[config.mk]
export PLATFORM = asap7
export DESIGN_NAME = jk_reg_bank
export DESIGN_NICKNAME = d
export VERILOG_FILES = /design/src/rtl/jk_reg_bank.sv
export SDC_FILE = /design/constraint.sdc
export NUM_CORES = 1
export LEC_CHECK = 0
export ABC_CLOCK_PERIOD_IN_PS = 200
export BUFFER_PORTS_ARGS = -buffer_cell BUFx4_ASAP7_75t_R
export CORE_MARGIN = 1.2
export CORE_UTILIZATION = 35
export CORNER = BC
export DETAILED_ROUTE_END_ITERATION = 8
export PLACE_DENSITY = 0.68
export SYNTH_ARGS = -nofsm -noshare
export SYNTH_HDL_FRONTEND = slang
export SYNTH_SLANG_ARGS = --single-unit
[constraint.sdc]
# times in ps, capacitances in fF
create_clock -name clk -period 200 [get_ports clk]
set_clock_uncertainty 20 [all_clocks]
set_input_delay 0 -clock clk [delete_from_list [all_inputs] [get_ports clk]]
set_output_delay 0 -clock clk [all_outputs]
set_load 2 [all_outputs]
[src/rtl/jk_reg_bank.sv]
// jk_reg_bank: vector of WIDTH JK flip-flops with synchronous parallel load,
// clock enable, a modulo-MODULUS up-counter mode built from JK toggle
// equations, a terminal-count flag and a registered change-detect flag.
module jk_reg_bank #(
  parameter int WIDTH   = 4,
  parameter int MODULUS = 16,
  parameter int INIT    = 0
) (
  input  logic             clk,
  input  logic             reset,
  input  logic             en,
  input  logic             mode,
  input  logic             load,
  input  logic [WIDTH-1:0] d,
  input  logic [WIDTH-1:0] j,
  input  logic [WIDTH-1:0] k,
  output logic [WIDTH-1:0] q,
  output logic [WIDTH-1:0] q_bar,
  output logic             tc,
  output logic             changed
);

  localparam logic [WIDTH-1:0] TC_VAL   = WIDTH'(MODULUS - 1);
  localparam logic [WIDTH-1:0] INIT_VAL = WIDTH'(INIT);
  localparam logic [WIDTH-1:0] ONE      = WIDTH'(1);

  // Characteristic equation of a JK flip-flop, applied bitwise:
  // Q+ = J & ~Q | ~K & Q
  function automatic logic [WIDTH-1:0] jk_update(
    input logic [WIDTH-1:0] cur,
    input logic [WIDTH-1:0] jj,
    input logic [WIDTH-1:0] kk
  );
    return (jj & ~cur) | (~kk & cur);
  endfunction

  logic [WIDTH-1:0] cnt_target;
  logic [WIDTH-1:0] cnt_toggle;
  logic [WIDTH-1:0] cnt_next;
  logic [WIDTH-1:0] q_next;

  // Counter next state: any q at or beyond the terminal value restarts at 0,
  // which also recovers out-of-range values left by a load or JK mode.
  // The step is realised as JK flip-flops in toggle form (J=K=T).
  always_comb begin
    cnt_target = (q >= TC_VAL) ? '0 : q + ONE;
    cnt_toggle = q ^ cnt_target;
    cnt_next   = jk_update(q, cnt_toggle, cnt_toggle);
  end

  // Next-state selection with priority load > enable > hold.
  always_comb begin
    q_next = q;
    if (load) begin
      q_next = d;
    end else if (en) begin
      if (mode) q_next = cnt_next;
      else      q_next = jk_update(q, j, k);
    end
  end

  // State register and change flag; reset acts immediately.
  always_ff @(posedge clk or posedge reset) begin
    if (reset) begin
      q       <= INIT_VAL;
      changed <= 1'b0;
    end else begin
      q       <= q_next;
      changed <= (q_next != q);
    end
  end

  assign q_bar = ~q;
  assign tc    = mode && (q == TC_VAL);

endmodule

==> results of run 1 <==
## layer usage
metal,vias to the layer above,share of wire [%]
M7,-,0
M6,0,0
M3,36,46
M2,392,41
M5,0,1.5
M4,9,11
M1,337,-
## per-stage QoR
step	std cells	setup WS, ps
floorplan	71	-8.81
global placement	130	3.73
detailed placement	130	3.19
CTS	153	0.996
global route	156	-2.06
finish	156	0.785
## where the power goes
group	internal, µW	leakage (µW)	switching [µW]
combinational	62.4	0.00690	41.2
clock	26.2	0.000174	15.6
sequential	36.5	0.000595	3.62
total	125	0.00767	60.4
## cells by family (layout without fill, tap and decap cells)
kind of cell,after synthesis,after routing
flip-flops,5,5
buffers and inverters,15,66
XOR/XNOR,1,1
other,1,5
AO/OA/AOI/OAI,26,26
AND/OR/NAND/NOR,19,19
## registers in the layout, indices dropped and copies added (netlist names)
name and flops:
q 4, changed 1
## worst max-delay path: stages, from the launching register on
cell and delay [ps]:
DFFASRHQNx1_ASAP7_75t_R 41, BUFx6f_ASAP7_75t_R 18, OA31x2_ASAP7_75t_R 17, OR4x1_ASAP7_75t_R 29, OA211x2_ASAP7_75t_R 27, OA22x2_ASAP7_75t_R 19
OR4x1_ASAP7_75t_R 23
## cell type report
| cell class | instances | area (µm²) | area share, % |
|---|---|---|---|
| tie cells | 5 | 0.219 | 1.60 |
| flip-flops and latches | 5 | 1.90 | 13.8 |
| well taps | 34 | 0.991 | 7.23 |
| multi-input cells | 46 | 4.94 | 36.1 |
| repair buffers | 53 | 4.97 | 36.3 |
| clock buffers | 4 | 0.292 | 2.13 |
| inverters | 9 | 0.394 | 2.87 |
## how the worst max path moves through the flow
stage               from       to  slack, ps  cells after the start
finish              q[0]  changed        0.8                      6
global route        q[0]  changed         -2                      6
CTS                 q[0]  changed          1                      6
detailed placement  q[0]  changed          3                      6
global placement    q[0]  changed          4                      6
floorplan           q[1]  changed         -9                      6
## timing repair
action,CTS,global route
hold buffers,19,0
hold endpoints to repair,9,0
setup endpoints to repair,0,1
setup buffers,0,3
## layout by cell type (no fill, tap or decap)
| cell type | synthesis | layout |
|---|---|---|
| DFFASRHQNx1_ASAP7_75t_R | 5 | 5 |
| OR4x1_ASAP7_75t_R | 2 | 2 |
| OA31x2_ASAP7_75t_R | 1 | 1 |
| AND4x1_ASAP7_75t_R | 1 | 1 |
| NOR3x1_ASAP7_75t_R | 1 | 1 |
| AO21x1_ASAP7_75t_R | 9 | 9 |
| AOI211x1_ASAP7_75t_R | 2 | 2 |
| OA22x2_ASAP7_75t_R | 2 | 2 |
| OR3x1_ASAP7_75t_R | 2 | 2 |
| AO21x2_ASAP7_75t_R | 1 | 1 |
| AND2x2_ASAP7_75t_R | 3 | 3 |
| INVx1_ASAP7_75t_R | 9 | 9 |
| BUFx2_ASAP7_75t_R | 1 | 23 |
| AOI21x1_ASAP7_75t_R | 1 | 1 |
| TIEHIx1_ASAP7_75t_R | 1 | 5 |
| OA21x2_ASAP7_75t_R | 2 | 2 |
| BUFx6f_ASAP7_75t_R | 3 | 4 |
| BUFx3_ASAP7_75t_R | 1 | 4 |
| AND3x1_ASAP7_75t_R | 4 | 4 |
| OA211x2_ASAP7_75t_R | 4 | 4 |
| NOR2x1_ASAP7_75t_R | 5 | 5 |
| NAND2x1_ASAP7_75t_R | 1 | 1 |
| BUFx4_ASAP7_75t_R | 0 | 26 |
| XNOR2x2_ASAP7_75t_R | 1 | 1 |
| OAI21x1_ASAP7_75t_R | 4 | 4 |
==> results, run 1 <==
- The clock-pin slew reported for the worst setup and hold paths after clock tree synthesis is 9 ps.
- Row generation in the floorplan step produced 17 rows.
- In this run the most critical hold path is launched from load.
- The ratio of total power to cell area is 13,500 nW/µm².
- The worst hold path terminates at q[2].
- The final net count is 140.
- The worst setup path is launched from a register.
- The relative slew slack is 85.6%.
- The root buffer selected by CTS is BUFx2_ASAP7_75t_R.
- The post-synthesis cell type with the largest combined area is DFFASRHQNx1_ASAP7_75t_R.
- After layout, the minimum clock period comes to about 200 ps.
- The mean post-synth cell area is between 0.1 and 0.15 µm².
- The clock passes through at most 2 buffers.
- The max-capacitance violation count is 0.
- The worst setup path is captured at a register.
- The number of iterations in the first detailed-routing pass is 3.
- The number of setup violations in the final report is 0.
- The top flip-flop cell by instance count after synthesis is DFFASRHQNx1_ASAP7_75t_R.
- The utilization after layout is about 64%.
- The first global-routing pass estimated between 300 and 400 µm of wire.
- The M2 usage is 10.4%.
- The worst setup path is of the register to register kind.
- The remaining design rule violation count is 0.
- The path class of the tightest hold or removal check is input pin to register.
- In this run the count of I/O pins placed on the die edge is 27.
- The arithmetic-cell share of the synthesized area counting full adders, half adders and majority gates is 0%.
- For this run, the number of Yosys warnings is 1.
- Setup repair after global routing could not meet its margin everywhere.
- After synthesis the netlist holds a flip-flop and latch count of 5.
- Along the worst path, the maximum fanout reaches 7.
- Of all flip-flops after synthesis, the portion carrying an async set or reset was 100%.
- For this block, the initial DRC count from the detailed router was 16.
- The diode insertion count for antenna repair is 0.
- TritonCTS built the clock tree.
- The number of hold violations in the final report was 0.
- STA puts the critical path data arrival time at 200 ps.
- After synthesis, the cell types taking the most area are DFFASRHQNx1_ASAP7_75t_R (24%), AO21x1_ASAP7_75t_R (9.9%), OA211x2_ASAP7_75t_R (5.8%).
- The area overhead of the layout relative to synthesis is 71.5%.
- The later pin in the worst-skew pair is clocked with a latency of 26 ps.
- The sum of routed wire segments on M2 is 80 µm.
- The launch point of the worst reg-to-reg path is q[0].
- In this run the static leakage power is about 0.0077 µW.
- The maximum number of pins on one net before global-route repair is 13.
- In the global route stage, overall resource usage came out at 5.27%.
- The number of H-tree levels is 1.
- The clock sink count is 5.
- After clock tree synthesis, the repair step resized 0 gates.
- Synthesis produced 67 cells.
- The share of the cycle needed by the critical path after routing is 99.6%.
- The simple-gate portion of the synthesized area is 22.3%.
- The count of fill cells added during filler insertion is 118.
- After detailed routing, the average wire length per cell comes to approximately 1.3 µm.
- After routing the design area is 13.7 µm².
- The global-route M4 utilization is 3.36%.
- The setup slack of the most critical reg-to-reg path is roughly 0.78 ps.
- The number of nets with antenna violations after detailed routing is 0.
- The count of buffers from port buffering is 26.
- The number of vias per cell is just under 5.
- The mapped netlist covers 7.99 µm².
- After detailed routing, the M4 layer carries 22 µm of wire.
- The total design power is 185 µW.
- The number of global-route vias before repair came to 790.
- Final hold analysis gives a worst-case slack of 4.42 ps.
- The slew at the pin with the worst max-slew slack is 46.1 ps.
- TritonCTS created 3 clock buffers.
- The flow ran to the end, and the final reports show no timing, DRC or antenna violations.
- Global routing used between 10% and 20% of the available M3 tracks.
- Ranked by instance count, the synthesized netlist is headed by AO21x1_ASAP7_75t_R (9), INVx1_ASAP7_75t_R (9), DFFASRHQNx1_ASAP7_75t_R (5), NOR2x1_ASAP7_75t_R (5).
- After synthesis, the netlist uses 25 different library cells.
- The share of the synthesized netlist area taken by xor and xnor gates is under 10%.
- The required time of the critical path is around 200 ps.
- In this run the cell area measured after placement is 11.7 µm².
- Measured along the y axis, the die boundary spans 7.18 µm.
- The starting density of the core is 37.1%.
- The routing layer with the top usage in global route is M2.
- The core outline area is 21.6 µm².
- After synthesis, flip-flops and latches occupy 23.7% of the total area.
- The total overflow left after global routing is 0.
- The largest vdd supply drop is 4.08 mV.
- The synthesized netlist devotes 37.6% of its cell area to compound gates.
- The routed design has 197 µm of wire.
- After synthesis, the largest area contributor takes up 23.7% of total cell area.
- The highest achievable clock rate is 5.02 GHz.
- The number of vias after detailed routing is 774.
- At the end of routability-driven placement, the weighted congestion stood at 0.487.
- The reg-to-reg critical path endpoint is changed.
- The worst hold path was traced through 4 stages.
- By area, the combinational part of the netlist is dominated by compound AO/OA/AOI/OAI gates.
- Measured in cells, the most critical reg-to-reg path has a length of 6.
- The fraction of final layout cells sized beyond drive strength 1 is 58.2%.
- The overall die width is roughly 7.2 µm.
- The accumulated negative setup slack is 0 ps.
- Summed over all nets, wire length on M3 after detailed routing comes to ~90 µm.
- Summed over all nets, the half-perimeter wirelength after detailed placement is 161 µm.
- The number of pins with negative max-slew slack in the final report is 0.
- The die area is 51.5 µm².
(Power assumes the default switching activity.)
==> inputs of run 2 (changes only) <==
- GPL_TIMING_DRIVEN: not set -> 0
==> results, run 2 (synthesis gave the netlist of run 1 again) <==
- The sum of overflow across all layers after global routing was 0 (unchanged).
- The count of buffers from port buffering is 25 (-3.8%).
- The diode insertion count for antenna repair is 0 (unchanged).
- The number of H-tree levels came to 1 (unchanged).
- The number of hold violations in the final report is 0 (unchanged).
- The switching part of the total power came to 32.4% (-0.22 points).
- The all-layer global routing usage is 5.22% (-0.044 points).
- The clock insertion delay at the later pin of the skew report is 26 ps (about the same).
- The clock-pin slew reported for the worst setup and hold paths after clock tree synthesis was 8 ps (about the same).
- The number of violations reported at the end of detailed-routing iteration 0 is 1 (-15).
- The number of setup violations in the final report is 1 (+1).
- The flip-flop count of the largest register after layout is 4 (unchanged).
- The max-capacitance violation count is 0 (unchanged).
- The net switching power of the design is 61.1 µW (+1.2%).
- The combinational group share of total power is 57.2% (+1.4 points).
- The highest achievable clock rate is 4.91 GHz (-2.1%).
- The y dimension of the die is 7.18 µm (unchanged).
- The checks that failed: setup timing.
- The die area is 51.5 µm² (unchanged).
- The placed instance area is 11.7 µm² (unchanged).
- The number of vias per cell was 5.01 (+0.90%).
- The largest fanout on the critical path is 4 (-3).
- The post-detailed-route wirelength per cell is 1.28 µm (+1.0%).
- In the layout the commonest cells are BUFx4_ASAP7_75t_R (25), BUFx2_ASAP7_75t_R (20), INVx1_ASAP7_75t_R (9), AO21x1_ASAP7_75t_R (9).
- The internal power was 128 µW (+2.2%).
- The clock sink count is 5 (unchanged).
- The setup slack of the most critical reg-to-reg path is -4 ps (-4 ps).
- The kind of capture point of the worst setup path is a register.
- The site row count is 17 (unchanged).
- Setup repair after global routing could not meet its margin everywhere.
- The count of non-filler cells in the finished layout is 156 (unchanged).
- The remaining design rule violation count is 0 (unchanged).
- The root buffer selected by CTS is BUFx2_ASAP7_75t_R.
- The total half-perimeter wirelength after legalization and detailed placement was 158 µm (-2.2%).
- The critical path ends at changed.
- Ranked by flip-flop count, first place goes to q.
- The maximum number of pins on one net before global-route repair came to 11 (-2).
- The core outline area came to 21.6 µm² (unchanged).
- The number of nets with antenna violations after detailed routing came to 0 (unchanged).
- The worst hold slack across all endpoints is 3.45 ps (-0.968 ps).
- The type of the tightest min-delay check is input pin to register.
- The number of vias after detailed routing is 781 (+0.90%).
- Tracing the worst setup path back leads to its startpoint at q[0].
- The number of ports placed on the die boundary came to 27 (unchanged).
- The accumulated negative setup slack is -3.54 ps (-3.54 ps).
- The final instance area is 13.9 µm² (+1.1%).
- The number of global-route vias before repair came to 815 (+3.2%).
- The run finished, with violations left.
- The starting density of the core is 37.1% (unchanged).
- The area overhead of the layout relative to synthesis is 73.4%.
- The TritonCTS clock tree is built.
- The number of iterations in the first detailed-routing pass came to 2 (-1).
- The clock network power share is 21.9% (-0.6 points).
- The cell total after placement is 130 (unchanged).
- The largest vdd supply drop is 4.26 mV (+4.3%).
- The minimum clock period after layout is 204 ps (+4.32 ps).
- The most common cell after layout, fill and taps aside is BUFx4_ASAP7_75t_R.
- The slew at the pin with the worst max-slew slack is 45.8 ps (-0.319 ps).
- The leakage power was 0.00784 µW (+2.2%).
- The final worst setup slack was -3.54 ps (-4.32 ps).
- The final net count came to 140 (unchanged).
- The arrival time at the worst endpoint came to 205 ps (+5 ps).
- The total length of routed wires is 199 µm (+1.0%).
- The critical path is of the register to register type.
- The worst register-to-register path begins at q[0].
- In this run the critical register-to-register path is captured at changed.
- The ratio of total power to cell area is 13,600 nW/µm² (+0.78%).
- The number of buffers added by the clock tree synthesis step is 3 (unchanged).
- The last weighted congestion value of the routability-driven placer was 0.498 (+2.2%).
- The largest registers in the layout are q x4, changed x1.
- The depth of the most critical reg-to-reg path is 6 (unchanged).
- The global-route wire length before repair came to 345 µm (+1.2%).
- The overall die width came to 7.18 µm (unchanged).
- The relative slew slack was 85.7% (+0.10 points).
- The required time of the critical path is 201 ps (about the same).
- The maximum buffer depth of the clock tree is 2 (unchanged).
- The worst setup path is launched from a register.
- The share of the cycle needed by the critical path after routing was 102% (+2.2 points).
- The sequential fraction of design power is 20.9% (-0.7 points).
- The number of pins with negative max-slew slack in the final report is 0 (unchanged).
- The fraction of final layout cells sized beyond drive strength 1 is 58.2% (unchanged).
[run 2: cell types whose count changed in the layout (fill, tap and decap cells not counted)]
cell and delta:
BUFx2_ASAP7_75t_R -3, BUFx3_ASAP7_75t_R +1, BUFx4_ASAP7_75t_R -1, BUFx4f_ASAP7_75t_R +2
BUFx6f_ASAP7_75t_R +1
[run 2: area by class of cell]
cell class | count | area [µm²]
inverter | 9 | 0.394
timing repair buffer | 47 | 4.40
clock buffer | 4 | 0.292
sequential | 5 | 1.90
multi-input combinational | 46 | 4.94
tie | 5 | 0.219
buffer | 6 | 0.714
fill | 124 | 7.71
tap | 34 | 0.991
[run 2: routing by layer]
metal	GRT usage (%)	routed length, µm
M2	9.99	78
M3	10.7	93
M4	3.36	24
M5	1.43	2
M6	0	0
M7	0	0
[run 2: worst min path at each step]
stage                      from      end  slack, ps  cells after the start
after floorplan           reset  changed        -22                      1
after global placement    reset     q[3]         -5                      2
after detailed placement  reset     q[2]         -5                      2
after CTS                    en     q[0]          3                      5
after global routing         en     q[0]          4                      5
final                        en     q[0]          3                      5
[run 2: through the flow]
stage | power, µW | setup slack, ps | util (%)
floorplan | 100 | -8.81 | -
global route | 197 | -9.08 | 64.2
CTS | 188 | -4.14 | 63.7
finish | 189 | -3.54 | 64.2
global placement | 129 | -6.18 | 54.3
detailed placement | 130 | -7.64 | 54.3
[run 2: timing repair]
item	in CTS	in global routing
cloned	0	0
resized for setup	0	1
setup endpoints to repair	1	2
pin swaps	1	3
setup buffers	6	1
hold buffers	15	0
endpoints found under the hold margin	9	0
[run 2: power groups by stage]
| stage | Combinational [µW] | Sequential (µW) | Clock, µW |
|---|---|---|---|
| after floorplan | 58.9 | 41.4 | 0 |
| after detailed placement | 90.3 | 40.1 | 0 |
| after CTS | 107 | 39.6 | 41.5 |
| after global routing | 113 | 39.8 | 44.2 |
| final | 108 | 39.5 | 41.3 |
| after global placement | 89.4 | 39.9 | 0 |
[run 2: critical path, stage by stage (launching register included)]
cell	delay, ps
DFFASRHQNx1_ASAP7_75t_R	45
BUFx6f_ASAP7_75t_R	18
OA31x2_ASAP7_75t_R	16
OR4x1_ASAP7_75t_R	28
OA211x2_ASAP7_75t_R	27
OA22x2_ASAP7_75t_R	19
OR4x1_ASAP7_75t_R	26
==> inputs of run 3 (changes only) <==
- CORE_UTILIZATION: 35 -> 43
- PLACE_DENSITY: 0.68 -> 0.8
==> results, run 3 (synthesis gave the netlist of run 1 again) <==
- The kind of capture point of the worst setup path is a register.
- The final instance area is 13.8 µm² (-0.53%).
- Leaving out fill and tap cells, the most frequent cell in the layout is BUFx4_ASAP7_75t_R.
- The total length of routed wires is 220 µm (+11%).
- The highest achievable clock rate is 5.00 GHz (+1.8%).
- The global-route wire length before repair came to 353 µm (+2.3%).
- The sum of overflow across all layers after global routing is 0 (unchanged).
- The minimum clock period after layout is 200 ps (-3.56 ps).
- The relative slew slack was 85.8% (about the same).
- The cell total after placement is 126 (-3.1%).
- The share of the cycle needed by the critical path after routing came to 100% (-1.8 points).
- The count of buffering cells on the critical path with inverters included is 2 (+1).
- The ratio of total power to cell area was 13,700 nW/µm² (+0.33%).
- The critical path's largest stage delay is 44 ps (about the same).
- The number of buffers added by the clock tree synthesis step is 3 (unchanged).
- The overall die width is 6.71 µm (-6.5%).
- The arrival time at the worst endpoint was 202 ps (-3 ps).
- The critical path is of the register to register type.
- The core outline area is 17.3 µm² (-20%).
- The number of global-route vias before repair is 871 (+6.9%).
- The routed wire length on M3 came to 118 µm (+27%).
- The number of H-tree levels is 1 (unchanged).
- The final net count is 142 (+1.4%).
- The cell type group with the largest total delay on the critical path is compound AO/OA/AOI/OAI gates.
- The number of vias after detailed routing is 830 (+6.3%).
- The number of hold violations in the final report is 0 (unchanged).
- The max-capacitance violation count is 0 (unchanged).
- The placed instance area is 11.6 µm² (-1.0%).
- The count of buffers from port buffering is 25 (unchanged).
- The number of ports placed on the die boundary is 27 (unchanged).
- The register with the most flip-flops in the final layout is q.
- The largest vdd supply drop was 6.51 mV (+53%).
- The die area is 45.0 µm² (-13%).
- The required time of the critical path is 202 ps (about the same).
- The number of pins with negative max-slew slack in the final report is 0 (unchanged).
- The y dimension of the die was 6.71 µm (-6.5%).
- The clock sink count is 5 (unchanged).
- The total M4 wirelength after detailed routing is 22 µm (-8.3%).
- The signal on the critical path passes through BUFx6f -> BUFx3 -> NOR3x1 -> OAI21x1 -> AOI211x1 -> OA22x2 -> OR4x1.
- The worst-path cell with the longest stage delay is DFFASRHQNx1_ASAP7_75t_R.
- The TritonCTS clock tree is built.
- The starting density of the core is 46.2% (+9.2 points).
- The count of non-filler cells in the finished layout is 154 (-1.3%).
- The remaining design rule violation count is 0 (unchanged).
- The slew at the pin with the worst max-slew slack is 45.6 ps (-0.184 ps).
- The area overhead of the layout relative to synthesis is 72.4%.
- The number of gates resized after cts is 0 (unchanged).
- The number of setup violations in the final report is 0 (-1).
- The post-detailed-route wirelength per cell is 1.43 µm (+12%).
- The number of violations reported at the end of detailed-routing iteration 0 is 5 (+4).
- The clock insertion delay at the later pin of the skew report came to 26 ps (about the same).
- Setup repair after global routing could not meet its margin everywhere.
- The root buffer selected by CTS is BUFx2_ASAP7_75t_R.
- The last weighted congestion value of the routability-driven placer is 0.460 (-7.6%).
- The diode insertion count for antenna repair is 0 (unchanged).
- The utilization after layout was 79.7% (+16 points).
- The number of vias per cell came to 5.39 (+7.7%).
- The maximum buffer depth of the clock tree is 2 (unchanged).
- The maximum number of pins on one net before global-route repair came to 11 (unchanged).
- The number of iterations in the first detailed-routing pass is 3 (+1).
- The largest registers in the layout are q x4, changed x1.
- The number of nets with antenna violations after detailed routing came to 0 (unchanged).
- The all-layer global routing usage was 6.32% (+1.1 points).
- The type of the tightest min-delay check is input pin to register.
- Leaving out fill and tap cells, the most frequent cells in the layout are BUFx4_ASAP7_75t_R (25), BUFx2_ASAP7_75t_R (23), INVx1_ASAP7_75t_R (9), AO21x1_ASAP7_75t_R (9), BUFx3_ASAP7_75t_R (6).
- The total half-perimeter wirelength after legalization and detailed placement is 150 µm (-5.0%).
- The total design power was 189 µW (-0.19%).
- The launching element type of the critical path is a register.
- The flip-flop count of the largest register after layout is 4 (unchanged).
- The sum of routed wire segments on M2 came to 65 µm (-17%).
- The setup slack of the most critical reg-to-reg path is 0.02 ps (+4 ps).
- The largest fanout on the critical path came to 7 (+3).
- The fraction of final layout cells sized beyond drive strength 1 is 58.9% (+0.67 points).
- The leakage power is 0.00783 µW (-0.17%).
- The flow ran to the end, and the final reports show no timing, DRC or antenna violations.
- The site row count is 15 (-2).
- The clock-pin slew reported for the worst setup and hold paths after clock tree synthesis is 9 ps (about the same).
## run 3: changes by cell type in the layout (fill, tap and decap cells not counted)
cell	previous run	this run
BUFx6f_ASAP7_75t_R	5	4
BUFx2_ASAP7_75t_R	20	23
BUFx4f_ASAP7_75t_R	2	1
BUFx3_ASAP7_75t_R	5	6
## run 3: area by class of cell
cell class              instances  area, µm²
tie cells                       5      0.219
multi-input cells              46       4.94
plain buffers                   6      0.714
well taps                      30      0.875
fillers                        93       3.50
inverters                       9      0.394
flip-flops and latches          5       1.90
repair buffers                 49       4.45
clock buffers                   4      0.292
## run 3: power by group
group / total [µW] / switching [µW] / leakage [µW] / internal (µW)
sequential: 39.5 / 3.02 / 0.000595 / 36.5
combinational: 107 / 43.4 / 0.00706 / 63.9
clock: 41.8 / 15.6 / 0.000174 / 26.2
## run 3: worst reg2reg max path, delay by kind of cell (launching register included)
family,cells,stage delay (ps)
compound gates,3,58
buf+inv,2,33
simple gates,2,41
flops,1,44
## run 3: final timing paths
kind	end	cells after the start	from
worst max-delay path	changed	7	q[1]
worst min-delay path	q[0]	5	k[0]
worst max register to register	changed	7	q[1]
worst min register to register	q[2]	4	q[2]
max in group asynchronous	q[3]	6	reset
min in group asynchronous	changed	6	reset
## run 3: per-stage QoR
step	hold WS [ps]	TNS, ps	setup WS (ps)
2_1_floorplan	-22.2	-8.81	-8.81
5_1_grt	6.78	-5.08	-5.08
6_report	6.63	0	0.0227
3_3_place_gp	-5.42	-6.04	-6.04
4_1_cts	6.32	0	0.983
3_5_place_dp	-5.48	-6.46	-6.46
## run 3: per-layer routing
layer | up-vias | share of wire, % | global-route usage [%]
M1 | 341 | - | -
M2 | 425 | 30 | 10.1
M4 | 13 | 10 | 3.20
M6 | 0 | 0 | 0
M7 | - | 0 | 0
M5 | 0 | 5.9 | 2.20
M3 | 51 | 54 | 15.0
## run 3: what timing repair did
action / in CTS / in global routing
setup endpoints to repair: 1 / 1
pin swaps: 3 / 3
hold endpoints to repair: 9 / 0
cloned: 0 / 0
setup buffers: 6 / 0
hold buffers: 18 / 0
